--- src/rtl/qpsk_dibit_splitter.sv ---
// QPSK serial-to-parallel front end: packs serial bits into I/Q dibits
// and times each symbol period for the downstream selector and mapper.
module qpsk_dibit_splitter #(
  parameter int SYM_CLKS = 8,
  parameter int CNT_W    = 4
) (
  input  logic clk,
  input  logic rst,
  input  logic en,
  input  logic bit_in,
  input  logic bit_valid,
  output logic data_0,
  output logic data_1,
  output logic sel,
  output logic sym_en,
  output logic sym_strobe,
  output logic underrun,
  output logic overrun
);

  typedef enum logic {S_I = 1'b0, S_Q = 1'b1} state_t;

  localparam logic [CNT_W-1:0] LAST = CNT_W'(SYM_CLKS - 1);
  localparam logic [CNT_W-1:0] HALF = CNT_W'(SYM_CLKS / 2);

  state_t           state_q, state_d;
  logic             i_hold_q, i_hold_d;
  logic             data0_q, data0_d;
  logic             data1_q, data1_d;
  logic             sel_q, sel_d;
  logic             sym_en_q, sym_en_d;
  logic             strobe_q, strobe_d;
  logic             undr_q, undr_d;
  logic             ovr_q, ovr_d;
  logic [CNT_W-1:0] cnt_q, cnt_d;
  logic [CNT_W-1:0] cnt_inc;
  logic             load;

  assign load    = en && bit_valid && (state_q == S_Q);
  assign cnt_inc = cnt_q + CNT_W'(1);

  always_ff @(posedge clk) begin
    if (rst) state_q <= S_I;
    else     state_q <= state_d;
  end

  always_comb begin
    state_d = state_q;
    if (!en) begin
      state_d = S_I;
    end else if (bit_valid) begin
      state_d = (state_q == S_I) ? S_Q : S_I;
    end
  end

  always_comb begin
    i_hold_d = i_hold_q;
    data0_d  = data0_q;
    data1_d  = data1_q;
    sel_d    = sel_q;
    sym_en_d = sym_en_q;
    cnt_d    = cnt_q;
    ovr_d    = ovr_q;
    strobe_d = 1'b0;
    undr_d   = 1'b0;
    if (!en) begin
      i_hold_d = 1'b0;
      data0_d  = 1'b0;
      data1_d  = 1'b0;
      sel_d    = 1'b0;
      sym_en_d = 1'b0;
      cnt_d    = '0;
    end else begin
      if (bit_valid && state_q == S_I) i_hold_d = bit_in;
      if (load) begin
        data0_d  = i_hold_q;
        data1_d  = bit_in;
        strobe_d = 1'b1;
        sym_en_d = 1'b1;
        cnt_d    = '0;
        sel_d    = 1'b0;
        // a dibit landing before the last clock cuts the symbol short
        if (sym_en_q && cnt_q != LAST) ovr_d = 1'b1;
      end else if (sym_en_q) begin
        if (cnt_q == LAST) begin
          sym_en_d = 1'b0;
          sel_d    = 1'b0;
          cnt_d    = '0;
          undr_d   = 1'b1;
        end else begin
          cnt_d = cnt_inc;
          sel_d = (cnt_inc >= HALF);
        end
      end else begin
        cnt_d = '0;
        sel_d = 1'b0;
      end
    end
  end

  always_ff @(posedge clk) begin
    if (rst) begin
      i_hold_q <= 1'b0;
      data0_q  <= 1'b0;
      data1_q  <= 1'b0;
      sel_q    <= 1'b0;
      sym_en_q <= 1'b0;
      strobe_q <= 1'b0;
      undr_q   <= 1'b0;
      ovr_q    <= 1'b0;
      cnt_q    <= '0;
    end else begin
      i_hold_q <= i_hold_d;
      data0_q  <= data0_d;
      data1_q  <= data1_d;
      sel_q    <= sel_d;
      sym_en_q <= sym_en_d;
      strobe_q <= strobe_d;
      undr_q   <= undr_d;
      ovr_q    <= ovr_d;
      cnt_q    <= cnt_d;
    end
  end

  always_comb begin
    data_0     = data0_q;
    data_1     = data1_q;
    sel        = sel_q;
    sym_en     = sym_en_q;
    sym_strobe = strobe_q;
    underrun   = undr_q;
    overrun    = ovr_q;
  end

endmodule

--- config.mk ---
export PLATFORM = ihp-sg13g2
export DESIGN_NAME = qpsk_dibit_splitter
export DESIGN_NICKNAME = d
export VERILOG_FILES = /design/src/rtl/qpsk_dibit_splitter.sv
export SDC_FILE = /design/constraint.sdc
export NUM_CORES = 1
export LEC_CHECK = 0
export CAP_MARGIN = 20
export CELL_PAD_IN_SITES_DETAIL_PLACEMENT = 1
export CELL_PAD_IN_SITES_GLOBAL_PLACEMENT = 1
export CORE_AREA = 20 20 83 86
export CTS_CLUSTER_DIAMETER = 50
export CTS_CLUSTER_SIZE = 6
export DETAILED_ROUTE_END_ITERATION = 6
export DIE_AREA = 0 0 103 106
export DONT_BUFFER_PORTS = 1
export GPL_TIMING_DRIVEN = 0
export MAX_ROUTING_LAYER = Metal4
export PLACE_DENSITY = 0.53
export SLEW_MARGIN = 25
export SYNTH_ARGS = -nofsm -noshare
export SYNTH_HDL_FRONTEND = slang
export SYNTH_SLANG_ARGS = --single-unit
--- constraint.sdc ---
create_clock -name clk -period 1.9 [get_ports clk]
set_clock_uncertainty 0.2 [all_clocks]
set_input_delay 0.57 -clock clk [delete_from_list [all_inputs] [get_ports clk]]
set_output_delay 0.57 -clock clk [all_outputs]
set_load 0.1 [all_outputs]
# == Word level (Yosys, flattened, before mapping) ==
# Cells that the tools add are included.
# classes
n_mux,6
n_shift,0
n_reduce_logical,8
n_eq_ne,2
bitwise_logic,3
add_sub_neg,1
n_div,0
order_cmp,1
multipliers,0
# op_table
cell,n
1-bit 2-to-1 mux,6
5-bit OR reduction,1
4-bit by 1-bit adder with 4-bit output (second input constant),1
4-bit by 3-bit == test with 1-bit output (second input constant),1
4-bit by 3-bit >= comparator with 1-bit output (second input constant),1
1-bit logical AND,4
4-bit by 3-bit != test with 1-bit output (second input constant),1
4-bit OR reduction,1
1-bit inverter,3
3-bit AND reduction,1
2-bit OR reduction,1
# totals
memories,0
romBits,0
out_inout_bits,7
latch_bits,0
reg_bits,13
ram_bits,0
elab_cells,31
inputBits,5

# == Depth between registers and ports, before layout ==
# Gate-level depths: netlist (run 1).
# depth
depth_word,4
ltp_mapped,3
mapped_depth_nobuf,3

# == Least setup slack after synthesis (run 1) ==
# Ideal clock, no wire load.
# synth_path
path_kind,input -> register
start,input port en
end,"register undr_q, in the netlist underrun"
setup_time_ns,0.134
n_path_buf,0
stages,3
arrival_time_ns,0.918
slack_ns,0.648
required_time_ns,1.566
path_cell_list,nor2b_2 nand3_1 nor3_2
# synth_between
elab_chain_len,3
elab_cells_between_ends,4
cone_classes,1 x bitwise; 3 x reduce/logical
# synth_lines
item,line,text
from (decl),9,"input logic en,"
1-bit logical AND (2 in a row),39,assign load = en && bit_valid && (state_q == S_Q);
4-bit OR reduction (no source line) (*),--,
to (signal assigned),119,undr_q <= undr_d;
to (decl),33,"logic undr_q, undr_d;"
# Mark *: on every way between the ends. The rest lies on a longest branch, timed or not.
# A chain may end at the register's enable or synchronous reset.

# == Final worst setup path (run 1) ==
# layout_path
start,"register sym_en_q, in the netlist sym_en"
end,output port sym_en
# layout_lines
item,line,text
from (decl),31,"logic sym_en_q, sym_en_d;"
from (signal assigned),117,sym_en_q <= sym_en_d;
to (decl),15,"output logic sym_en,"
# No word-level cell between the ends.

==> flow_metrics.env, run 1 <==
export IMPL_timing_fmax_ghz=0.681
export IMPL_layout_drive_gt1_share_pct=9.23
export IMPL_grt_antenna_before_repair=0
export IMPL_required_ps=1130
export IMPL_setup_viol=0
export IMPL_synth_seq_area_share_pct=65.2
export IMPL_dp_cells=61
export IMPL_cp_depth=0
export IMPL_synth_xor_xnor_area_share_pct=2.97
export IMPL_drv_fanout=0
export IMPL_ctsHoldBuffers=0
export IMPL_track_usage_pct=2.92
export IMPL_vias_per_cell=5.34
export IMPL_vdd_drop_max_uv=1060
export IMPL_dp_hpwl_mm=1.14
export IMPL_utilization_pct=29.0
export IMPL_r2r_start="sym_en"
export IMPL_grt_start_max_net_pins=8
export IMPL_synthesis_area_sq_um=976
export IMPL_area_delta_synth_final_pct=12.3
export IMPL_drc=0
export IMPL_largest_reg_flops=4
export IMPL_hold_slack_ps=106
export IMPL_p_leak_nw=165
export IMPL_path_clk_slew_ps=80
export IMPL_max_cap_violations=0
export IMPL_synth_yosys_warnings=1
export IMPL_critPathLaunchType="flop"
export IMPL_rsz0062_at_grt="false"
export IMPL_max_slew_margin_pct=80.5
export IMPL_synthMuxAreaShare_pct=1.86
export IMPL_cts_made_buffers=3
export IMPL_metal3_usage_pct=3.49
export IMPL_cts_max_path_buffers=2
export IMPL_grt_overflow_total=0
export IMPL_r2r_cells=2
export IMPL_postCtsSetupBuffers=0
export IMPL_synth_simple_area_share_pct=22.1
export IMPL_r2r_slack_ps=580
export IMPL_worst_setup_path_type="reg2out"
export IMPL_tap_cells=0
export IMPL_final_cells=65
export IMPL_wl_per_cell_microns=21.8
export IMPL_core_rowCount=16
export IMPL_min_from="cnt_q[0]"
export IMPL_post_route_period_util_pct=77.3
export IMPL_ios=12
export IMPL_grt_pass1_vias=403
export IMPL_port_buffers=0
export IMPL_grt_pass1_wl_mm=2.38
export IMPL_rr_endpoint="underrun"
export IMPL_start_util_pct=25.9
export IMPL_die_area_sq_um=10900
export IMPL_top_register="cnt_q"
export IMPL_synth_comb_area_leader="simple AND/OR/NAND/NOR gates"
export IMPL_place_congestion=0.594
export IMPL_ys_ff_latch=13
export IMPL_syn_inst=49
export IMPL_cts_sinks=13
export IMPL_chipWidth_microns=103
export IMPL_final_nets=71
export IMPL_cts_root_buf="buf_2"
export IMPL_htreeDepth=1
export IMPL_first_iter_violations=8
export IMPL_hp_class="reg2reg"
export IMPL_ant_nets=0
export IMPL_avgSynthCellArea_sq_um=19.9
export IMPL_fin_setup_tns_ps=0
export IMPL_antenna_cells=0
export IMPL_wl_mm=1.42
export IMPL_layout_common_cells="13 x dfrbpq_1, 13 x tiehi, 7 x nor2_1"
export IMPL_cts_resized=0
export IMPL_crit_path_end_kind="output pin"
export IMPL_hold_end="cnt_q[0]"
export IMPL_power_density_nw_per_um2=432
export IMPL_vias=347
export IMPL_cts_tree="built"
export IMPL_min_path_cells=1
export IMPL_period_minus_slack_ps=1470
export IMPL_worstMarginPinSlew_ps=490
export IMPL_synth_compound_area_share_pct=6.51
export IMPL_cp_max_fo=5
export IMPL_drt_first_pass_iters=4
export IMPL_grt_most_used_layer="Metal2"
export IMPL_clock_latency_ps=180
export IMPL_fp_coreArea_sq_um=3770
export IMPL_use_metal2_pct=5.06
export IMPL_status="finished, final reports clean"
export IMPL_hold_viol=0
export IMPL_use_metal4_pct=0
export IMPL_die_height_microns=106
export IMPL_synthDistinctLibCells=17
export IMPL_drv_slew=0
export IMPL_cp_arrival_ps=700
==> through the flow <==
| step | cell area (sq um) | setup WS (ps) | total power [mW] |
|---|---|---|---|
| detailed placement | 1060 | 526 | 0.391 |
| CTS | 1100 | 413 | 0.476 |
| global route | 1100 | 386 | 0.485 |
| finish | 1100 | 432 | 0.473 |
| global placement | 1060 | 538 | 0.391 |
| floorplan | 1060 | 648 | 0.389 |
==> synthesized netlist by cell type <==
cell      count  area [sq um]
o21ai_1       2          18.1
nand3_1       4          36.3
nor2b_2       1          12.7
nand4_1       2          21.8
a21oi_1       5          45.4
nor2_1        7          50.8
inv_1         1          5.44
nand2_1       3          21.8
nor3_2        1          16.3
xnor2_1       1          14.5
and2_1        1          9.07
mux2_1        1          18.1
tiehi         1          7.26
xor2_1        1          14.5
nand2_2       1          10.9
dfrbpq_1     13           637
nand2b_1      4          36.3
==> routing by layer <==
metal	vias to the layer above	wire [microns]
Metal5	-	0
Metal4	0	2
Metal3	2	757
Metal2	152	658
Metal1	193	-
==> worst max path at each step <==
stage / end / slack (ps) / start
final: sym_en / 430 / sym_en
after global routing: sym_en / 390 / sym_en
after CTS: sym_en / 410 / sym_en
after detailed placement: underrun / 530 / en
after global placement: underrun / 540 / en
after floorplan: underrun / 650 / en
==> final cells by class <==
type	count	area, sq um
Tie cell	13	94.3
Sequential cell	13	637
Fill cell	275	2680
Clock inverter	1	5.44
Inverter	1	5.44
Clock buffer	3	27.2
Multi-Input combinational cell	34	327
==> logic make-up (layout without fill, tap and decap cells) <==
family | after synthesis | in the layout
other cells | 1 | 13
mux | 1 | 1
compound gates | 7 | 7
simple gates | 24 | 24
xor+xnor | 2 | 2
flops | 13 | 13
buf+inv | 1 | 5
==> report_power, final <==
group / switching (mW) / internal [mW]
Combinational: 0.00639 / 0.00426
Sequential: 0.00395 / 0.368
Clock: 0.0563 / 0.0334
Power figures use the tool's default switching activity.
==> run 2, diff against run 1 <==
--- a/config.mk
+++ b/config.mk
@@ -5,6 +5,7 @@
 export SDC_FILE = /design/constraint.sdc
 export NUM_CORES = 1
 export LEC_CHECK = 0
+export ABC_AREA = 1
 export CAP_MARGIN = 20
 export CELL_PAD_IN_SITES_DETAIL_PLACEMENT = 1
 export CELL_PAD_IN_SITES_GLOBAL_PLACEMENT = 1
@@ -16,7 +17,7 @@
 export DONT_BUFFER_PORTS = 1
 export GPL_TIMING_DRIVEN = 0
 export MAX_ROUTING_LAYER = Metal4
-export PLACE_DENSITY = 0.53
+export PLACE_DENSITY = 0.54
 export SLEW_MARGIN = 25
 export SYNTH_ARGS = -nofsm -noshare
 export SYNTH_HDL_FRONTEND = slang
==> constraint.sdc (replaced) <==
create_clock -name clk -period 1.44 [get_ports clk]
set_clock_uncertainty 0.2 [all_clocks]
set_input_delay 0.432 -clock clk [delete_from_list [all_inputs] [get_ports clk]]
set_output_delay 0.432 -clock clk [all_outputs]
set_load 0.1 [all_outputs]
==> run 2 against run 1 <==
Effect of this change:
- synthesized cell count is 14% higher
- combinational power is 19% higher
- setup slack worse by 280 ps
- die area stayed put
==> flow_metrics.env, run 2 <==
export IMPL_multi_input_area_sq_um=283
export IMPL_first_iter_violations=6
export IMPL_cts_made_buffers=3
export IMPL_cp_max_fo=2
export IMPL_vias=346
export IMPL_place_congestion=0.601
export IMPL_post_route_period_util_pct=89.8
export IMPL_ctsHoldBuffers=0
export IMPL_hp_class="reg2reg"
export IMPL_seq_area_sq_um=639
export IMPL_ios=12
export IMPL_avgSynthCellArea_sq_um=17.6
export IMPL_rsz0062_at_grt="false"
export IMPL_worst_setup_path_type="reg2out"
export IMPL_yosys_area_top_type="dfrbpq_1"
export IMPL_worstMarginPinSlew_ps=438
export IMPL_fp_coreArea_sq_um=3770
export IMPL_grt_pass1_wl_mm=2.28
export IMPL_grt_pass1_vias=355
export IMPL_cts_root_buf="buf_2"
export IMPL_ys_ff_latch=13
export IMPL_wl_per_cell_microns=20.1
export IMPL_grt_start_max_net_pins=8
export IMPL_dp_hpwl_mm=1.17
export IMPL_drc=0
export IMPL_synth_top_cells_by_count="13 x dfrbpq_1, 8 x nand2_1, 8 x nor2_1"
export IMPL_status="finished, final reports clean"
export IMPL_area_delta_synth_final_pct=12.4
export IMPL_htreeDepth=1
export IMPL_chipWidth_microns=103
export IMPL_use_metal4_pct=0
export IMPL_cts_resized=0
export IMPL_antenna_cells=0
export IMPL_use_metal2_pct=5.15
export IMPL_critPathLaunchType="flop"
export IMPL_power_density_nw_per_um2=565
export IMPL_layout_drive_gt1_share_pct=9.72
export IMPL_port_buffers=0
export IMPL_die_height_microns=106
export IMPL_top_register="cnt_q"
export IMPL_vdd_drop_max_uv=3110
export IMPL_grt_most_used_layer="Metal2"
export IMPL_synth_seq_area_share_pct=64.8
export IMPL_grt_antenna_before_repair=0
export IMPL_synthDistinctLibCells=14
export IMPL_track_usage_pct=2.92
export IMPL_tap_cells=0
export IMPL_p_leak_nw=163
export IMPL_die_area_sq_um=10900
export IMPL_drv_fanout=0
export IMPL_layout_common_cells="13 x tiehi, 12 x dfrbpq_1, 8 x nand2_1, 8 x inv_1, 8 x nor2_1"
export IMPL_ys_top_cells_by_area="dfrbpq_1 65%, nand2_1 5.9%, nor2_1 5.9%, nor3_1 5.5%, inv_1 3.9%"
export IMPL_cp_arrival_ps=660
export IMPL_hold_viol=0
export IMPL_postCtsSetupBuffers=0
export IMPL_drt_first_pass_iters=2
export IMPL_wirelength_metal2_microns=796
export IMPL_synth_top_area_share_pct=64.8
export IMPL_layout_commonest_cell="tiehi"
export IMPL_grt_overflow_total=0
export IMPL_min_from="i_hold_q"
export IMPL_max_cap_violations=0
export IMPL_fin_total_pwr_mw=0.624
export IMPL_setup_viol=0
export IMPL_metal3_length_microns=652
export IMPL_syn_inst=56
export IMPL_clock_latency_ps=170
export IMPL_startpoint="data_0"
export IMPL_timing_fmax_ghz=0.773
export IMPL_cts_max_path_buffers=2
export IMPL_final_nets=78
export IMPL_wl_mm=1.45
export IMPL_crit_path_end_kind="output pin"
export IMPL_core_rowCount=16
export IMPL_period_minus_slack_ps=1290
export IMPL_ant_nets=0
export IMPL_cts_sinks=13
export IMPL_metal3_usage_pct=3.42
export IMPL_fin_setup_tns_ps=0
export IMPL_start_util_pct=26.1
export IMPL_path_clk_slew_ps=80
export IMPL_required_ps=810
export IMPL_cts_tree="built"
export IMPL_synthFlopType="dfrbpq_1"
export IMPL_drv_slew=0
export IMPL_largest_reg_flops=4
export IMPL_wl_metal4_microns=0
export IMPL_vias_per_cell=4.81
export IMPL_fill_cells=276
export IMPL_synth_most_common_cell="dfrbpq_1"
export IMPL_r2r_start="sym_en"
export IMPL_synthesis_area_sq_um=983
export IMPL_utilization_pct=29.3
export IMPL_max_slew_margin_pct=82.5
export IMPL_synth_yosys_warnings=1
[run 2: changes by cell type after synthesis, sizes merged]
| cell | previous run | this run |
|---|---|---|
| mux2 | 1 | 0 |
| nand2 | 4 | 9 |
| nor3 | 1 | 6 |
| inv | 1 | 9 |
| o21ai | 2 | 0 |
| nand4 | 2 | 0 |
| and2 | 1 | 0 |
| a21oi | 5 | 3 |
| nand2b | 4 | 0 |
| nor2 | 7 | 8 |
[run 2: cell families (layout without fill, tap and decap cells)]
family,Yosys count,after routing,share of synthesized area (%)
compound gates,3,3,2.77
xor+xnor,2,2,2.95
buf+inv,9,13,5.72
flops,13,13,64.8
other cells,1,13,0.738
simple gates,28,28,23.1
[run 2: where the power goes]
part / switching [mW] / internal [mW] / total (mW)
sequential: 0.00614 / 0.487 / 0.493
clock: 0.0739 / 0.0441 / 0.118
combinational: 0.00952 / 0.00313 / 0.0127
total: 0.0896 / 0.535 / 0.624
[run 2: layout make-up]
| cell class | instances | share of cell area, % |
|---|---|---|
| flip-flops and latches | 13 | 57.8 |
| clock buffers | 3 | 2.46 |
| inverters | 9 | 5.09 |
| clock inverters | 1 | 0.493 |
| multi-input cells | 33 | 25.6 |
| tie cells | 13 | 8.54 |
[run 2: metrics by stage]
step / cell area [sq um] / cells / hold WS [ps] / setup WS (ps)
after CTS: 1100 / 72 / 103 / 70.3
after global routing: 1100 / 72 / 122 / 94.2
after global placement: 1070 / 68 / 82.6 / 90.7
final: 1100 / 72 / 99.7 / 147
after detailed placement: 1070 / 68 / 78.7 / 83.6
after floorplan: 1070 / 68 / 61.9 / 263
[run 2: worst reg2reg max path, delay by kind of cell, from the launching register on]
family,cells,stage delay (ps)
DFF,1,360
and+or+nand+nor,2,430
[run 2: worst paths after layout]
path	end	slack (ps)	depth (start not counted)
setup / recovery	data_0	150	0
hold / removal	i_hold_q	100	2
setup reg to reg	cnt_q[0]	320	2
hold reg to reg	i_hold_q	100	2
[run 2: metal layers]
layer   up-vias  share of wire, %
Metal4        0                 0
Metal1      204                 -
Metal2      142                55
Metal3        0                45
Metal5        -                 0
==> run 3, diff against run 2 <==
--- a/config.mk
+++ b/config.mk
@@ -6,7 +6,7 @@
 export NUM_CORES = 1
 export LEC_CHECK = 0
 export ABC_AREA = 1
-export CAP_MARGIN = 20
+export CAP_MARGIN = 10
 export CELL_PAD_IN_SITES_DETAIL_PLACEMENT = 1
 export CELL_PAD_IN_SITES_GLOBAL_PLACEMENT = 1
 export CORE_AREA = 20 20 83 86
@@ -17,7 +17,7 @@
 export DONT_BUFFER_PORTS = 1
 export GPL_TIMING_DRIVEN = 0
 export MAX_ROUTING_LAYER = Metal4
-export PLACE_DENSITY = 0.54
+export PLACE_DENSITY_LB_ADDON = 0.3
 export SLEW_MARGIN = 25
 export SYNTH_ARGS = -nofsm -noshare
 export SYNTH_HDL_FRONTEND = slang
==> run 3 against run 2 <==
Effect of this change:
- clock-buffer cell count unchanged
- clock power about the same
- non-clock buffer count unchanged
- first-iteration DRC count rose to 2.8 times the previous value
- setup slack worse by 47 ps
- routed wire length up 2.1%
==> flow_metrics.env, run 3 (synthesis results as in run 2) <==
export IMPL_status="finished, final reports clean"
export IMPL_cts_max_path_buffers=2
export IMPL_drt_first_pass_iters=4
export IMPL_grt_pass1_wl_mm=2.26
export IMPL_crit_path_end_kind="flop"
export IMPL_path_clk_slew_ps=70
export IMPL_rr_endpoint="cnt_q[1]"
export IMPL_cts_resized=0
export IMPL_clock_latency_ps=170
export IMPL_worstMarginPinSlew_ps=473
export IMPL_use_metal2_pct=5.66
export IMPL_timing_fmax_ghz=0.747
export IMPL_cts_root_buf="buf_2"
export IMPL_critPathLaunchType="flop"
export IMPL_layout_common_cells="13 x dfrbpq_1, 13 x tiehi, 8 x nand2_1, 8 x inv_1, 8 x nor2_1"
export IMPL_grt_overflow_total=0
export IMPL_use_metal4_pct=0
export IMPL_cts_tree="built"
export IMPL_power_density_nw_per_um2=564
export IMPL_die_height_microns=106
export IMPL_wl_per_cell_microns=20.5
export IMPL_p_clk_share_pct=18.6
export IMPL_vias_per_cell=4.81
export IMPL_ios=12
export IMPL_max_cap_violations=0
export IMPL_ctsHoldBuffers=0
export IMPL_top_register="cnt_q"
export IMPL_drv_fanout=0
export IMPL_core_rowCount=16
export IMPL_p_sw_mw=0.0872
export IMPL_power_frac_seq_pct=79.4
export IMPL_grt_pass1_vias=345
export IMPL_track_usage_pct=2.95
export IMPL_final_nets=78
export IMPL_grt_start_max_net_pins=8
export IMPL_dp_hpwl_mm=1.21
export IMPL_period_minus_slack_ps=1340
export IMPL_cp_max_fo=6
export IMPL_cts_sinks=13
export IMPL_max_slew_margin_pct=81.1
export IMPL_p_leak_nw=162
export IMPL_path_delay_family="flip-flops"
export IMPL_drv_slew=0
export IMPL_fill_cells=283
export IMPL_utilization_pct=29.2
export IMPL_r2r_cells=2
export IMPL_postCtsSetupBuffers=0
export IMPL_r2r_slack_ps=100
export IMPL_path_buf_inv=0
export IMPL_min_from="cnt_q[0]"
export IMPL_die_area_sq_um=10900
export IMPL_setup_slack_ps=101
export IMPL_hold_end="cnt_q[0]"
export IMPL_place_congestion=0.589
export IMPL_fin_setup_tns_ps=0
export IMPL_grt_antenna_before_repair=0
export IMPL_netSwitchingFraction_pct=14.0
export IMPL_tap_cells=0
export IMPL_worst_setup_path_type="reg2reg"
export IMPL_first_iter_violations=17
export IMPL_r2r_start="sym_en"
export IMPL_htreeDepth=1
export IMPL_area_delta_synth_final_pct=12.2
export IMPL_hold_viol=0
export IMPL_setup_viol=0
export IMPL_cp_arrival_ps=1170
export IMPL_metal3_usage_pct=3.13
export IMPL_cp_cell_sequence="nand3_1 > nor3_1"
export IMPL_dp_slack_ps=113
export IMPL_layout_drive_gt1_share_pct=8.33
export IMPL_drc=0
export IMPL_start_util_pct=26.1
export IMPL_rsz0062_at_grt="false"
export IMPL_antenna_cells=0
export IMPL_slowest_stage="dfrbpq_1"
export IMPL_largest_reg_flops=4
export IMPL_vias=346
export IMPL_fp_coreArea_sq_um=3770
export IMPL_required_ps=1270
export IMPL_pwr_share_comb_pct=2.0
export IMPL_vdd_drop_max_uv=2050
export IMPL_hp_class="reg2reg"
export IMPL_grt_most_used_layer="Metal2"
export IMPL_min_path_cells=1
export IMPL_chipWidth_microns=103
export IMPL_slowest_delay_ps=500
export IMPL_p_int_mw=0.535
export IMPL_ant_nets=0
export IMPL_wl_mm=1.48
export IMPL_cts_made_buffers=3
export IMPL_post_route_period_util_pct=93.0
export IMPL_port_buffers=0
-- run 3: changes by cell type in the layout (fill, tap and decap cells not counted) --
cell	delta
dfrbpq_2	-1
dfrbpq_1	+1
-- run 3: worst max-delay path by stage --
| stage | start | endpoint | slack, ps | cells after the start |
|---|---|---|---|---|
| floorplan | sym_en | cnt_q[0] | 260 | 2 |
| global placement | sym_en | cnt_q[0] | 110 | 2 |
| detailed placement | sym_en | cnt_q[1] | 110 | 2 |
| CTS | sym_en | cnt_q[1] | 60 | 2 |
| global route | sym_en | cnt_q[1] | 30 | 2 |
| finish | sym_en | cnt_q[1] | 100 | 2 |
-- run 3: area by class of cell --
type / count / area [sq um] / share of cell area (%)
Clock buffer: 3 / 27.2 / 2.47
Multi-Input combinational cell: 33 / 283 / 25.7
Inverter: 9 / 56.2 / 5.10
Tie cell: 13 / 94.3 / 8.55
Clock inverter: 1 / 5.44 / 0.493
Sequential cell: 13 / 637 / 57.7
-- run 3: power groups by stage --
stage,clock network [mW],logic [mW],registers [mW]
2_1_floorplan,0,0.0105,0.504
3_3_place_gp,0,0.0121,0.504
3_5_place_dp,0,0.0123,0.504
4_1_cts,0.127,0.0124,0.492
5_1_grt,0.141,0.0153,0.491
6_report,0.116,0.0126,0.494
-- run 3: routing by layer --
layer,share of wire [%],wire length (microns)
Metal3,43,635
Metal5,0,0
Metal4,0.41,6
Metal2,57,837
-- run 3: metrics by stage --
step | hold slack [ps] | total power, mW | cell area [sq um] | std cells
5_1_grt | 127 | 0.647 | 1100 | 72
3_3_place_gp | 81.5 | 0.516 | 1070 | 68
4_1_cts | 107 | 0.632 | 1100 | 72
3_5_place_dp | 82.6 | 0.517 | 1070 | 68
2_1_floorplan | 61.9 | 0.514 | 1070 | 68
6_report | 98.2 | 0.622 | 1100 | 72
